===== config.mk =====
export PLATFORM = ihp-sg13g2
export DESIGN_NAME = control_sequencer
export DESIGN_NICKNAME = d
export VERILOG_FILES = /design/src/rtl/sup1_pkg.sv /design/src/rtl/control_decode.sv /design/src/rtl/control_sequencer.sv
export SDC_FILE = /design/constraint.sdc
export NUM_CORES = 1
export LEC_CHECK = 0
export BUFFER_PORTS_ARGS = -buffer_cell sg13g2_buf_2
export CORE_AREA = 22 22 85 88
export CTS_CLUSTER_SIZE = 7
export DETAILED_ROUTE_END_ITERATION = 8
export DIE_AREA = 0 0 107 110
export PLACE_DENSITY = 0.53
export SYNTH_ARGS = -nofsm -noshare
export SYNTH_HDL_FRONTEND = slang
export SYNTH_SLANG_ARGS = --single-unit

===== constraint.sdc =====
create_clock -name clk -period 1.9 [get_ports clk]
set_input_delay 0.095 -clock clk [delete_from_list [all_inputs] [get_ports clk]]
set_output_delay 0.095 -clock clk [all_outputs]
set_load 0.02 [all_outputs]

===== src/rtl/sup1_pkg.sv =====
// Shared definitions for the SUP-1 control sequencer: opcodes, T-states and ctrl bit layout.
// Conditional jumps (JC/JZ) are enabled by defining CONDJMP_EN.
package sup1_pkg;

  localparam int OP_W      = 4;
  localparam int T_W       = 3;
  localparam int MAX_STEPS = 5;
  localparam int CTRL_W    = 15;

  localparam logic [OP_W-1:0] OP_NOP = 4'h0;
  localparam logic [OP_W-1:0] OP_LDA = 4'h1;
  localparam logic [OP_W-1:0] OP_ADD = 4'h2;
  localparam logic [OP_W-1:0] OP_SUB = 4'h3;
  localparam logic [OP_W-1:0] OP_STA = 4'h4;
  localparam logic [OP_W-1:0] OP_LDI = 4'h5;
  localparam logic [OP_W-1:0] OP_JMP = 4'h6;
  localparam logic [OP_W-1:0] OP_JC  = 4'h7;
  localparam logic [OP_W-1:0] OP_JZ  = 4'h8;
  localparam logic [OP_W-1:0] OP_OUT = 4'hE;
  localparam logic [OP_W-1:0] OP_HLT = 4'hF;

  typedef enum logic [T_W-1:0] {
    T0 = 3'd0,
    T1 = 3'd1,
    T2 = 3'd2,
    T3 = 3'd3,
    T4 = 3'd4
  } tstate_e;

  // ctrl = {mi,ro,ri,io,ii,ai,ao,bi,eo,su,fi,oi,ce,co,j}
  localparam int B_MI = 14;
  localparam int B_RO = 13;
  localparam int B_RI = 12;
  localparam int B_IO = 11;
  localparam int B_II = 10;
  localparam int B_AI = 9;
  localparam int B_AO = 8;
  localparam int B_BI = 7;
  localparam int B_EO = 6;
  localparam int B_SU = 5;
  localparam int B_FI = 4;
  localparam int B_OI = 3;
  localparam int B_CE = 2;
  localparam int B_CO = 1;
  localparam int B_J  = 0;

  localparam logic [CTRL_W-1:0] C_MI = CTRL_W'(1) << B_MI;
  localparam logic [CTRL_W-1:0] C_RO = CTRL_W'(1) << B_RO;
  localparam logic [CTRL_W-1:0] C_RI = CTRL_W'(1) << B_RI;
  localparam logic [CTRL_W-1:0] C_IO = CTRL_W'(1) << B_IO;
  localparam logic [CTRL_W-1:0] C_II = CTRL_W'(1) << B_II;
  localparam logic [CTRL_W-1:0] C_AI = CTRL_W'(1) << B_AI;
  localparam logic [CTRL_W-1:0] C_AO = CTRL_W'(1) << B_AO;
  localparam logic [CTRL_W-1:0] C_BI = CTRL_W'(1) << B_BI;
  localparam logic [CTRL_W-1:0] C_EO = CTRL_W'(1) << B_EO;
  localparam logic [CTRL_W-1:0] C_SU = CTRL_W'(1) << B_SU;
  localparam logic [CTRL_W-1:0] C_FI = CTRL_W'(1) << B_FI;
  localparam logic [CTRL_W-1:0] C_OI = CTRL_W'(1) << B_OI;
  localparam logic [CTRL_W-1:0] C_CE = CTRL_W'(1) << B_CE;
  localparam logic [CTRL_W-1:0] C_CO = CTRL_W'(1) << B_CO;
  localparam logic [CTRL_W-1:0] C_J  = CTRL_W'(1) << B_J;

endpackage


===== src/rtl/control_decode.sv =====
// Combinational microcode: (tstate, opcode, flags) -> ctrl strobes and end-of-instruction flag.
// JC/JZ decode only when CONDJMP_EN is defined; otherwise they fall through as NOP.
module control_decode
  import sup1_pkg::*;
(
  input  tstate_e           tstate,
  input  logic [OP_W-1:0]   opcode,
  input  logic              flag_c,
  input  logic              flag_z,
  output logic [CTRL_W-1:0] ctrl,
  output logic              last_step
);

  logic has_exec;

  always_comb begin
    has_exec = 1'b1;
    case (opcode)
      OP_LDA, OP_ADD, OP_SUB, OP_STA, OP_LDI, OP_JMP, OP_OUT, OP_HLT: has_exec = 1'b1;
`ifdef CONDJMP_EN
      OP_JC, OP_JZ: has_exec = 1'b1;
`endif
      default: has_exec = 1'b0;
    endcase
  end

`ifndef CONDJMP_EN
  logic unused_flags;
  assign unused_flags = flag_c ^ flag_z;
`endif

  always_comb begin
    ctrl      = '0;
    last_step = 1'b0;
    case (tstate)
      T0: ctrl = C_CO | C_MI;
      T1: begin
        ctrl      = C_RO | C_II | C_CE;
        last_step = ~has_exec;
      end
      default: begin
        // Unreachable opcode/step pairs end the instruction so the counter recovers.
        last_step = 1'b1;
        case (opcode)
          OP_LDA: begin
            if (tstate == T2) begin ctrl = C_IO | C_MI; last_step = 1'b0; end
            else if (tstate == T3) ctrl = C_RO | C_AI;
          end
          OP_ADD, OP_SUB: begin
            if (tstate == T2) begin ctrl = C_IO | C_MI; last_step = 1'b0; end
            else if (tstate == T3) begin ctrl = C_RO | C_BI; last_step = 1'b0; end
            else if (tstate == T4) ctrl = C_EO | C_AI | C_FI | ((opcode == OP_SUB) ? C_SU : '0);
          end
          OP_STA: begin
            if (tstate == T2) begin ctrl = C_IO | C_MI; last_step = 1'b0; end
            else if (tstate == T3) ctrl = C_AO | C_RI;
          end
          OP_LDI: if (tstate == T2) ctrl = C_IO | C_AI;
          OP_JMP: if (tstate == T2) ctrl = C_IO | C_J;
          OP_OUT: if (tstate == T2) ctrl = C_AO | C_OI;
`ifdef CONDJMP_EN
          OP_JC:  if (tstate == T2 && flag_c) ctrl = C_IO | C_J;
          OP_JZ:  if (tstate == T2 && flag_z) ctrl = C_IO | C_J;
`endif
          default: ;
        endcase
      end
    endcase
  end

endmodule


===== src/rtl/control_sequencer.sv =====
// SUP-1 microstep sequencer: T-state counter and halt latch around the control_decode microcode.
// Build with CONDJMP_EN defined to enable JC/JZ.
//
// state | meaning
// T0    | fetch: PC -> MAR
// T1    | fetch: RAM -> IR, PC++ (NOP ends here)
// T2    | execute step 1 (LDI/JMP/OUT/HLT/JC/JZ end here)
// T3    | execute step 2 (LDA/STA end here)
// T4    | execute step 3 (ADD/SUB)
module control_sequencer
  import sup1_pkg::*;
(
  input  logic              clk,
  input  logic              rst,
  input  logic [7:0]        instr,
  input  logic              flag_c,
  input  logic              flag_z,
  output logic [CTRL_W-1:0] ctrl,
  output logic [T_W-1:0]    tstate,
  output logic              halted
);

  tstate_e           state_q, state_d;
  logic              halted_q, halted_d;
  logic [OP_W-1:0]   opcode;
  logic [CTRL_W-1:0] dec_ctrl;
  logic              last_step;
  logic              unused_operand;

  assign opcode         = instr[7:4];
  assign unused_operand = ^instr[3:0];

  control_decode u_decode (
    .tstate    (state_q),
    .opcode    (opcode),
    .flag_c    (flag_c),
    .flag_z    (flag_z),
    .ctrl      (dec_ctrl),
    .last_step (last_step)
  );

  always_ff @(posedge clk or posedge rst) begin
    if (rst) begin
      state_q  <= T0;
      halted_q <= 1'b0;
    end else begin
      state_q  <= state_d;
      halted_q <= halted_d;
    end
  end

  always_comb begin
    state_d  = state_q;
    halted_d = halted_q;
    if (!halted_q) begin
      if (last_step || (state_q >= tstate_e'(T_W'(MAX_STEPS - 1))))
        state_d = T0;
      else
        state_d = tstate_e'(state_q + T_W'(1));
      if (state_q == T2 && opcode == OP_HLT)
        halted_d = 1'b1;
    end
  end

  // Strobes are gated by the raw reset so nothing leaks out while rst is held.
  assign ctrl   = (rst || halted_q) ? '0 : dec_ctrl;
  assign tstate = state_q;
  assign halted = halted_q;

  bus_onehot: assert property (@(posedge clk) disable iff (rst)
    $onehot0({ctrl[B_RO], ctrl[B_IO], ctrl[B_AO], ctrl[B_EO], ctrl[B_CO]}));

endmodule


After elaboration in Yosys (flattened, before gate mapping)
Memories as Yosys holds them, arrays and structs flattened. Cells that the tools add are included.

$add $sub $neg: 1. $lt $le $gt $ge: 1. Equality and inequality tests: 12. Muxes and demuxes: 22. Bitwise operators: 1. Reductions and logical operators: 6.

Operator list (count): 2-to-1 mux 15 bit (6); one-hot mux 15 bit (6 select lines) (1); one-hot mux 15 bit (2 select lines) (1); 2-to-1 mux 12 bit (2); 2-to-1 mux 14 bit (1); 2-to-1 mux 13 bit (1); equality test 4 x 3 -> 1 bit, second input constant (3); 2-to-1 mux 9 bit (1); equality test 4 x 2 -> 1 bit, second input constant (2); equality test 4 bit, second input constant (2); equality test 3 x 2 -> 1 bit, second input constant (2); 2-to-1 mux 6 bit (1); 2-to-1 mux 1 bit (5); equality test 4 x 1 -> 1 bit, second input constant (1); one-hot mux 1 bit (2 select lines) (2); OR reduction 2 bit (2); adder 3 x 1 -> 3 bit, second input constant (1); equality test 3 x 1 -> 1 bit, second input constant (1); equality test 3 bit, second input constant (1); greater-or-equal comparator 3 bit, second input constant (1); logical NOT 3 bit (1); 2-to-1 mux 3 bit (1); logical OR 1 bit (2); logical AND 1 bit (1); NOT 1 bit (1).

Bits in registers: 4. Memory bits (read-only): 16. Input bits: 12. Output and inout bits: 19. Logic and storage cells: 46. Memories: 1.

Memories: (name not given) (words 16, bits a word 1, read ports 1, clocked after memory_dff 0, write ports 0, line control_decode.sv:18) `case (opcode)`.

Logic depth before layout (Yosys ltp)
Gate-level depths: netlist of run 1.

Word-level depth: 8. Mapped depth: 5. Gate-level depth less buffers: 4.

Hierarchy
A second synthesis of run 1 with hierarchy kept.

Cell total of the unflattened synthesis: 83. Area, all modules: 981.6 um^2.

Modules (own cells, without submodules): control_sequencer (times used 1, cells each 34, area an instance 493.5 um^2, seq. area each 196.0 um^2); control_decode (times used 1, cells each 49, area an instance 488.1 um^2, seq. area each 0.0 um^2).

Least setup slack after synthesis of run 1
OpenSTA, ideal clock, no wires.

Kind: reg2out. Start: register halted_q, in the netlist halted. End: output ctrl[5]. Data arrival time: 885 ps. Required time: 1805 ps. Setup slack: 920 ps. Stages on the path, launching flop included: 5. Path buffers: 0. Path through: dfrbpq_1 -> inv_2 -> nand3_1 -> nor4_2 -> and2_1.

Longest elaborated chain between the ends: 2.

RTL lines: start: declaration (line control_sequencer.sv:24) `logic halted_q, halted_d;`; start signal: assignment (line control_sequencer.sv:48) `halted_q <= halted_d;`; logical OR 1 bit (line control_sequencer.sv:66) `assign ctrl = (rst || halted_q) ? '0 : dec_ctrl;`; 2-to-1 mux 15 bit (line control_sequencer.sv:66); end: declaration (line control_sequencer.sv:18) `output logic [CTRL_W-1:0] ctrl,`.

No other way between the ends.

Final worst setup path of run 1
Start: register state_q[1], in the netlist tstate[1]. End: output ctrl[9].

Longest elaborated chain between the ends: 7. Elaborated cells between the ends (all ways): 15. Those cells by class: eq/ne: 4; mux: 10; reduce/logical: 1.

RTL lines: start: declaration (line control_sequencer.sv:23) `tstate_e state_q, state_d;`; start signal: assignment (line control_sequencer.sv:47) `state_q <= state_d;`; equality test 3 bit (line control_decode.sv:52) `else if (tstate == T4) ctrl = C_EO | C_AI | C_FI | ((opcode == OP_SUB) ? C_SU : '0);`; 2-to-1 mux 15 bit (line control_decode.sv:52); 2-to-1 mux 15 bit (line control_decode.sv:51) `else if (tstate == T3) begin ctrl = C_RO | C_BI; last_step = 1'b0; end`; 2-to-1 mux 15 bit (line control_decode.sv:50) `if (tstate == T2) begin ctrl = C_IO | C_MI; last_step = 1'b0; end`; one-hot mux 15 bit (6 select lines) (line control_decode.sv:44) `case (opcode)`; one-hot mux 15 bit (2 select lines) * (line control_decode.sv:35) `case (tstate)`; 2-to-1 mux 15 bit * (line control_sequencer.sv:66).

Every way passes the cells marked *; elsewhere a longest branch is shown, timed or not.

==> impl_metrics.yaml, run 1 <==
floorplanning:
  core_area_um2: 4040
  die_h_um: 110
  rows: 17
  tap_cells: 0
  ioPinCount: 31
  die_area_um2: 11800
  die_width_um: 107
  start_util: 0.205
timing:
  worst_clock_skew_ps: 4.68
  setup_tns_ps: 0
  drv_fanout: 0
  clock.fmax_mhz: 868
  drv_slew: 0
  fin_crit_ps: 1150
  fin_ws_ps: 748
  hold_viol_final: 0
  slew_headroom: 0.929
  worstMarginPinSlew_ps: 179
  rsz0062_at_grt: "false"
  setup_viol: 0
  min_period_over_period: 0.606
grt:
  grt_antenna_before_repair: 0
  grt_pass1_vias: 493
  grt_max_degree: 9
  track_usage: 0.0267
  grt_pass1_wl_mm: 3.31
  globalRouteOverflowTotal: 0
logic_synthesis:
  synth_commonest_cells: "nand2_1 (7), nor4_1 (6), buf_1 (5), inv_1 (5)"
  synth_ff_type: "dfrbpq_1"
  synthTopCellsByArea: "dfrbpq_1 (24%), nor4_1 (7.9%), nand2_1 (6.1%)"
  ys_seq_area_frac: 0.237
  synth_cells: 67
  yosysUniqueCellTypes: 25
  synth_most_common_cell: "nand2_1"
  syn_area_um2: 827
  synth_top_area_frac: 0.237
  syn_avg_cell_area_um2: 12.3
  syn-num-nets: 79
  yosysWarnings: 1
  ys_ff_latch: 4
  yosysTopAreaCell: "dfrbpq_1"
final_layout:
  drive_gt1_frac: 0.337
  stdcell_count: 92
  antenna_cells: 0
  layout.nets: 106
  syn2layout_area_growth_pct: 23.2
clocking:
  cts_made_buffers: 3
  clockBufferDepth: 2
  ctsResizeCount: 0
  hold_buffers: 0
  cts-root-buf: "buf_2"
  cts_sinks: 4
  clk_latency_ps: 140
  htree_levels: 1
  path_clk_slew_ps: 30
  cts_setup_buffers: 0
  cts_tree: "built"
worst_setup_path:
  end_kind: "output pin"
  cp_max_fo: 7
  crit_path_start_kind: "flop"
  crit_type: "reg2out"
  timing.reg2reg.setup_slack_ps: 1020
  worstPathRequired_ps: 1800
  arrival_ps: 1060
pwr:
  power.leakage_nw: 190
  ir_worst_vdd_v: 0.000329
  total_power_mw: 0.182
  power.density_nw_per_um2: 178
drt:
  ant_nets: 0
  firstDrtPassIters: 4
  drt_iter0_markers: 35
  drc: 0
  dr_total_vias: 526
  vias_per_cell: 5.72
  avgRoutedWirePerCell_um: 23.4
  drt-total-wl_mm: 2.16
worst_hold_path:
  hold_path_class: "in2reg"
run_status:
  status: "completed"
placed_design:
  gp_congestion: 0.470
  io_buffers: 24
  dp.cells: 89
  dp_hpwl_mm: 1.79
  pre_cts_slack_ps: 894
job:
  max-cap-violations: 0
-- layer usage --
layer	wire (µm)	vias up	GRT usage
Metal1	-	287	-
Metal2	1390	233	0.0833
Metal3	755	6	0.0296
Metal4	15	0	0
Metal5	0	-	0
-- placed cells by master (no fill, tap or decap), drive strengths merged --
master / netlist / final
nor2b: 1 / 1
buf: 6 / 31
nand2b: 4 / 4
o21ai: 4 / 4
and3: 1 / 1
xor2: 1 / 1
and2: 1 / 1
a21oi: 2 / 2
nor2: 5 / 5
inv: 6 / 6
nand3: 4 / 4
nand2: 7 / 7
dfrbpq: 4 / 4
nand4: 4 / 4
or3: 1 / 1
a21o: 1 / 1
nor4: 7 / 7
nand3b: 3 / 3
nor3: 4 / 4
xnor2: 1 / 1
-- sequential cells by signal (all words and copies together), names as in the netlist --
name / cells
tstate: 3
halted: 1
-- where the power goes --
group	internal [mW]	total (mW)	switching [mW]
sequential	0.105	0.105	0
combinational	0.00921	0.0238	0.0146
clock	0.0308	0.0531	0.0221
-- area by class of cell --
class                   count  area, µm²
multi-input cells          51        515
clock buffers               3       27.2
inverters                   6       34.5
fillers                   304       3020
flip-flops and latches      4        196
repair buffers             28        247
-- kinds of logic (layout without fill, tap and decap cells) --
family	after synthesis	after routing	synth area share
AO/OA/AOI/OAI	7	7	0.0811
XOR/XNOR	2	2	0.0351
buffers and inverters	12	37	0.140
flip-flops	4	4	0.237
AND/OR/NAND/NOR	42	42	0.507
-- through the flow --
| stage | hold WS, ps | utilization | instance area (µm²) |
|---|---|---|---|
| after floorplan | 210 | - | 827 |
| after global placement | 330 | 0.246 | 992 |
| after detailed placement | 329 | 0.246 | 992 |
| after CTS | 184 | 0.252 | 1020 |
| after global routing | 197 | 0.252 | 1020 |
| final | 190 | 0.252 | 1020 |
-- final timing paths --
kind / from / to / cells past startpoint
hold / removal: instr[5] / halted / 3
hold reg to reg: tstate[2] / tstate[2] / 2
setup reg to reg: tstate[0] / tstate[1] / 4
min in group asynchronous: rst / tstate[2] / 2
setup / recovery: tstate[1] / ctrl[9] / 6
max in group asynchronous: rst / halted / 2
-- critical path: stages (launching register included) --
cell,delay [ps]
dfrbpq_1,250
buf_1,190
nand2b_1,130
nor3_1,100
nand3_1,100
nand2b_1,50
buf_2,100
(Power assumes the default switching activity.)
==> run 2, diff against run 1 <==
Clock period 1.9 ns to 1.14 ns, I/O delays scaled along.
==> run 2 against run 1 <==
  * Sequential power rose by 67%
  * Critical path type unchanged
  * Core utilization rose by 0.22 points
  * Count of clock-buffer cells in the layout did not move
==> impl_metrics.yaml, run 2 (synthesis results as in run 1) <==
final_layout:
  antenna_cells: 0
  layout.nets: 107
  largest_reg_flops: 3
  stdcell_count: 93
  layout_common_cells: "buf_2 (27), nand2_1 (7), nor4_1 (6)"
  fill_cells: 306
  drive_gt1_frac: 0.344
  final_core_util: 0.255
  final_cell_area_um2: 1030
  layout_commonest_cell: "buf_2"
  syn2layout_area_growth_pct: 24.3
clocking:
  cts-root-buf: "buf_2"
  clockBufferDepth: 2
  path_clk_slew_ps: 30
  htree_levels: 1
  cts_tree: "built"
  ctsResizeCount: 0
  cts_made_buffers: 3
  clk_latency_ps: 130
  cts_setup_buffers: 0
  hold_buffers: 0
  cts_sinks: 4
timing:
  setup_tns_ps: 0
  rsz0062_at_grt: "true"
  fin_crit_ps: 1070
  drv_fanout: 0
  slew_headroom: 0.929
  hold_viol_final: 0
  worst_clock_skew_ps: 0.769
  clock.fmax_mhz: 936
  drv_slew: 0
  worstMarginPinSlew_ps: 178
  setup_viol: 0
  min_period_over_period: 0.937
drt:
  dr_total_vias: 509
  drc: 0
  ant_nets: 0
  vias_per_cell: 5.47
  avgRoutedWirePerCell_um: 24.0
  drt-total-wl_mm: 2.23
  wl_metal2_mm: 1.46
  firstDrtPassIters: 4
  drt_iter0_markers: 44
  metal4_length_um: 2
  dr_wl_metal3_um: 771
floorplanning:
  core_area_um2: 4040
  die_h_um: 110
  die_width_um: 107
  start_util: 0.205
  ioPinCount: 31
  die_area_um2: 11800
  rows: 17
  tap_cells: 0
pwr:
  pwr-share-comb: 0.135
  intPower_mw: 0.241
  pwr-share-clk: 0.280
  ir_worst_vdd_v: 0.000575
  total_power_mw: 0.299
  power.leakage_nw: 189
  p_seq_frac: 0.584
  power.density_nw_per_um2: 290
  p_sw_mw: 0.0575
  swShare: 0.192
grt:
  globalRouteOverflowTotal: 0
  grt_pass1_vias: 545
  grt_pass1_wl_mm: 3.59
  track_usage: 0.0281
  grt_max_degree: 9
  grt_antenna_before_repair: 0
worst_setup_path:
  startpoint: "tstate[2]"
  reg2reg_from: "tstate[0]"
  arrival_ps: 1010
  rr_worst_depth: 4
  timing.reg2reg.setup_slack_ps: 300
  crit_path_start_kind: "flop"
  crit_end: "ctrl[11]"
  worstPathRequired_ps: 1080
  crit_type: "reg2out"
  end_kind: "output pin"
  reg2reg_to: "tstate[1]"
  cp_max_fo: 8
placed_design:
  dpl_cell_area_um2: 1000
  dp_hpwl_mm: 1.88
  dp.cells: 90
  gp_congestion: 0.470
  io_buffers: 24
worst_hold_path:
  hold_path_class: "in2reg"
job:
  max-cap-violations: 0
run_status:
  status: "completed"
## run 2: worst min-delay path by stage
stage,slack (ps),cells after the start,startpoint,end
after floorplan,160,1,rst,ctrl[4]
after global placement,290,3,instr[5],halted
after CTS,140,3,instr[5],halted
after global routing,150,3,instr[5],halted
final,140,3,instr[5],halted
after detailed placement,290,3,instr[5],halted
## run 2: stage by stage
stage / hold WS, ps / setup slack, ps
after floorplan: 164 / 198
after global placement: 286 / 217
after detailed placement: 286 / 208
after CTS: 143 / 53.0
after global routing: 155 / -31.7
final: 143 / 71.4
## run 2: per-layer routing
layer   share of wire  vias up  track usage
Metal1              -      287            -
Metal2           0.65      220       0.0833
Metal3           0.35        2       0.0347
Metal4        0.00090        0            0
Metal5              0        -            0
## run 2: cell type report
type | instances | area (µm²) | share of cell area
flip-flops and latches | 4 | 196 | 0.190
clock buffers | 3 | 27.2 | 0.0265
multi-input cells | 51 | 515 | 0.501
inverters | 6 | 36.3 | 0.0353
repair buffers | 29 | 254 | 0.247
## run 2: power by group through the flow
stage,Sequential (mW),Combinational (mW),Clock (mW)
after CTS,0.175,0.0403,0.0867
final,0.175,0.0405,0.0838
after detailed placement,0.176,0.0401,0
after floorplan,0.176,0.0314,0
after global placement,0.176,0.0395,0
after global routing,0.174,0.0453,0.0940
## run 2: worst max-delay path: stages, from the launching register on
cell and delay, ps:
dfrbpq_1 240, nor3_2 170, nand2_1 170, nor4_1 160, buf_2 140
==> run 3, diff against run 2 <==
Settings changed: CAP_MARGIN set to 25.
Clock period 1.14 ns to 1 ns, I/O delays scaled along.
==> run 3 against run 2 <==
  * Total power grew 15%
  * Sequential cell count is the same
  * Via count grew 12%
==> impl_metrics.yaml, run 3 (synthesis results as in run 1) <==
run_status:
  status: "completed"
drt:
  firstDrtPassIters: 4
  avgRoutedWirePerCell_um: 22.5
  wl_metal2_mm: 1.45
  dr_total_vias: 570
  drt_iter0_markers: 35
  metal4_length_um: 18
  drt-total-wl_mm: 2.32
  vias_per_cell: 5.53
  drc: 0
  dr_wl_metal3_um: 850
  ant_nets: 0
grt:
  grt_max_degree: 9
  globalRouteOverflowTotal: 0
  grt_antenna_before_repair: 0
  grt_pass1_wl_mm: 3.56
  grt_pass1_vias: 584
  track_usage: 0.0276
pwr:
  pwr-share-clk: 0.283
  power.leakage_nw: 180
  ir_worst_vdd_v: 0.000482
  intPower_mw: 0.276
  pwr-share-comb: 0.138
  p_sw_mw: 0.0681
  swShare: 0.198
  p_seq_frac: 0.579
  power.density_nw_per_um2: 296
worst_setup_path:
  crit_path_start_kind: "flop"
  rr_worst_depth: 4
  end_kind: "output pin"
  crit_type: "reg2out"
  worstPathRequired_ps: 950
  timing.reg2reg.setup_slack_ps: 210
  cp_max_fo: 5
  reg2reg_to: "tstate[1]"
  reg2reg_from: "halted"
  startpoint: "tstate[2]"
  arrival_ps: 910
floorplanning:
  rows: 17
  ioPinCount: 31
  die_area_um2: 11800
  core_area_um2: 4040
  start_util: 0.205
  tap_cells: 0
  die_width_um: 107
  die_h_um: 110
timing:
  slew_headroom: 0.934
  setup_viol: 0
  worstMarginPinSlew_ps: 166
  fin_crit_ps: 960
  drv_fanout: 0
  rsz0062_at_grt: "true"
  drv_slew: 0
  min_period_over_period: 0.960
  clock.fmax_mhz: 1040
  hold_viol_final: 0
  setup_tns_ps: 0
  worst_clock_skew_ps: 1.35
clocking:
  htree_levels: 1
  cts_tree: "built"
  cts_made_buffers: 3
  cts-root-buf: "buf_2"
  path_clk_slew_ps: 30
  hold_buffers: 0
  clockBufferDepth: 2
  cts_sinks: 4
  clk_latency_ps: 130
worst_hold_path:
  hold_path_class: "in2reg"
  min_from: "instr[5]"
  holdPathEnd: "halted"
  hold_depth: 3
final_layout:
  antenna_cells: 0
  drive_gt1_frac: 0.408
  layout_commonest_cell: "buf_2"
  layout.nets: 117
  syn2layout_area_growth_pct: 40.8
  largest_reg_flops: 3
  layout_common_cells: "buf_2 (28), buf_1 (12), nand2_1 (5)"
  final_core_util: 0.288
  stdcell_count: 103
placed_design:
  gp_congestion: 0.470
  io_buffers: 24
  dp.cells: 94
  dp_hpwl_mm: 1.92
job:
  max-cap-violations: 0
==> run 3: cell types whose count changed in the layout (fill, tap and decap cells not counted), moves of 2 or more <==
cell,before,now
buf_1,5,12
dfrbpq_1,4,2
dfrbpq_2,0,2
nand2_1,7,5
nand2_2,0,2
nor4_1,6,4
nor4_2,1,3
==> run 3: per-layer routing <==
layer,vias up,global-route usage,share of wire
Metal1,310,-,-
Metal2,256,0.0772,0.63
Metal3,4,0.0376,0.37
Metal4,0,0,0.0078
Metal5,-,0,0
==> run 3: area by class of cell <==
cell class,count,area (µm²)
Fill cell,300,2880
Multi-Input combinational cell,51,550
Timing Repair Buffer,39,352
Sequential cell,4,200
Inverter,6,36.3
Clock buffer,3,27.2
==> run 3: worst max path at each step <==
stage                     depth (start not counted)  endpoint  slack, ps
after floorplan                                   4   ctrl[5]         70
after global placement                            4  ctrl[11]        120
after global routing                              4   ctrl[0]        -30
after CTS                                         4  ctrl[11]        -30
final                                             4   ctrl[3]         40
after detailed placement                          4  ctrl[11]        120
==> run 3: worst max-delay path, stage by stage (launching register included) <==
cell and delay [ps]:
dfrbpq_1 190, nor3_2 170, nand2_2 130, nor4_1 140
buf_2 140
==> run 3: timing repair <==
| action | 4_1_cts | 5_1_grt |
|---|---|---|
| resized for setup | 0 | 13 |
| endpoints found under the setup margin | 6 | 9 |
| pin swaps | 1 | 6 |
| setup buffers | 1 | 5 |
==> run 3: power groups by stage <==
stage | registers (mW) | clock network [mW] | logic, mW
after floorplan | 0.201 | 0 | 0.0358
after global placement | 0.201 | 0 | 0.0451
after detailed placement | 0.201 | 0 | 0.0454
after CTS | 0.199 | 0.101 | 0.0456
after global routing | 0.199 | 0.111 | 0.0527
final | 0.200 | 0.0975 | 0.0474
==> run 3: metrics by stage <==
step	power, mW	hold WS (ps)	setup WS, ps	instance area, µm²
6_report	0.344	143	40.1	1160
5_1_grt	0.363	159	-34.2	1160
4_1_cts	0.346	143	-29.6	1060
3_5_place_dp	0.246	285	122	1030
3_3_place_gp	0.246	291	120	1030
2_1_floorplan	0.236	150	65.5	827
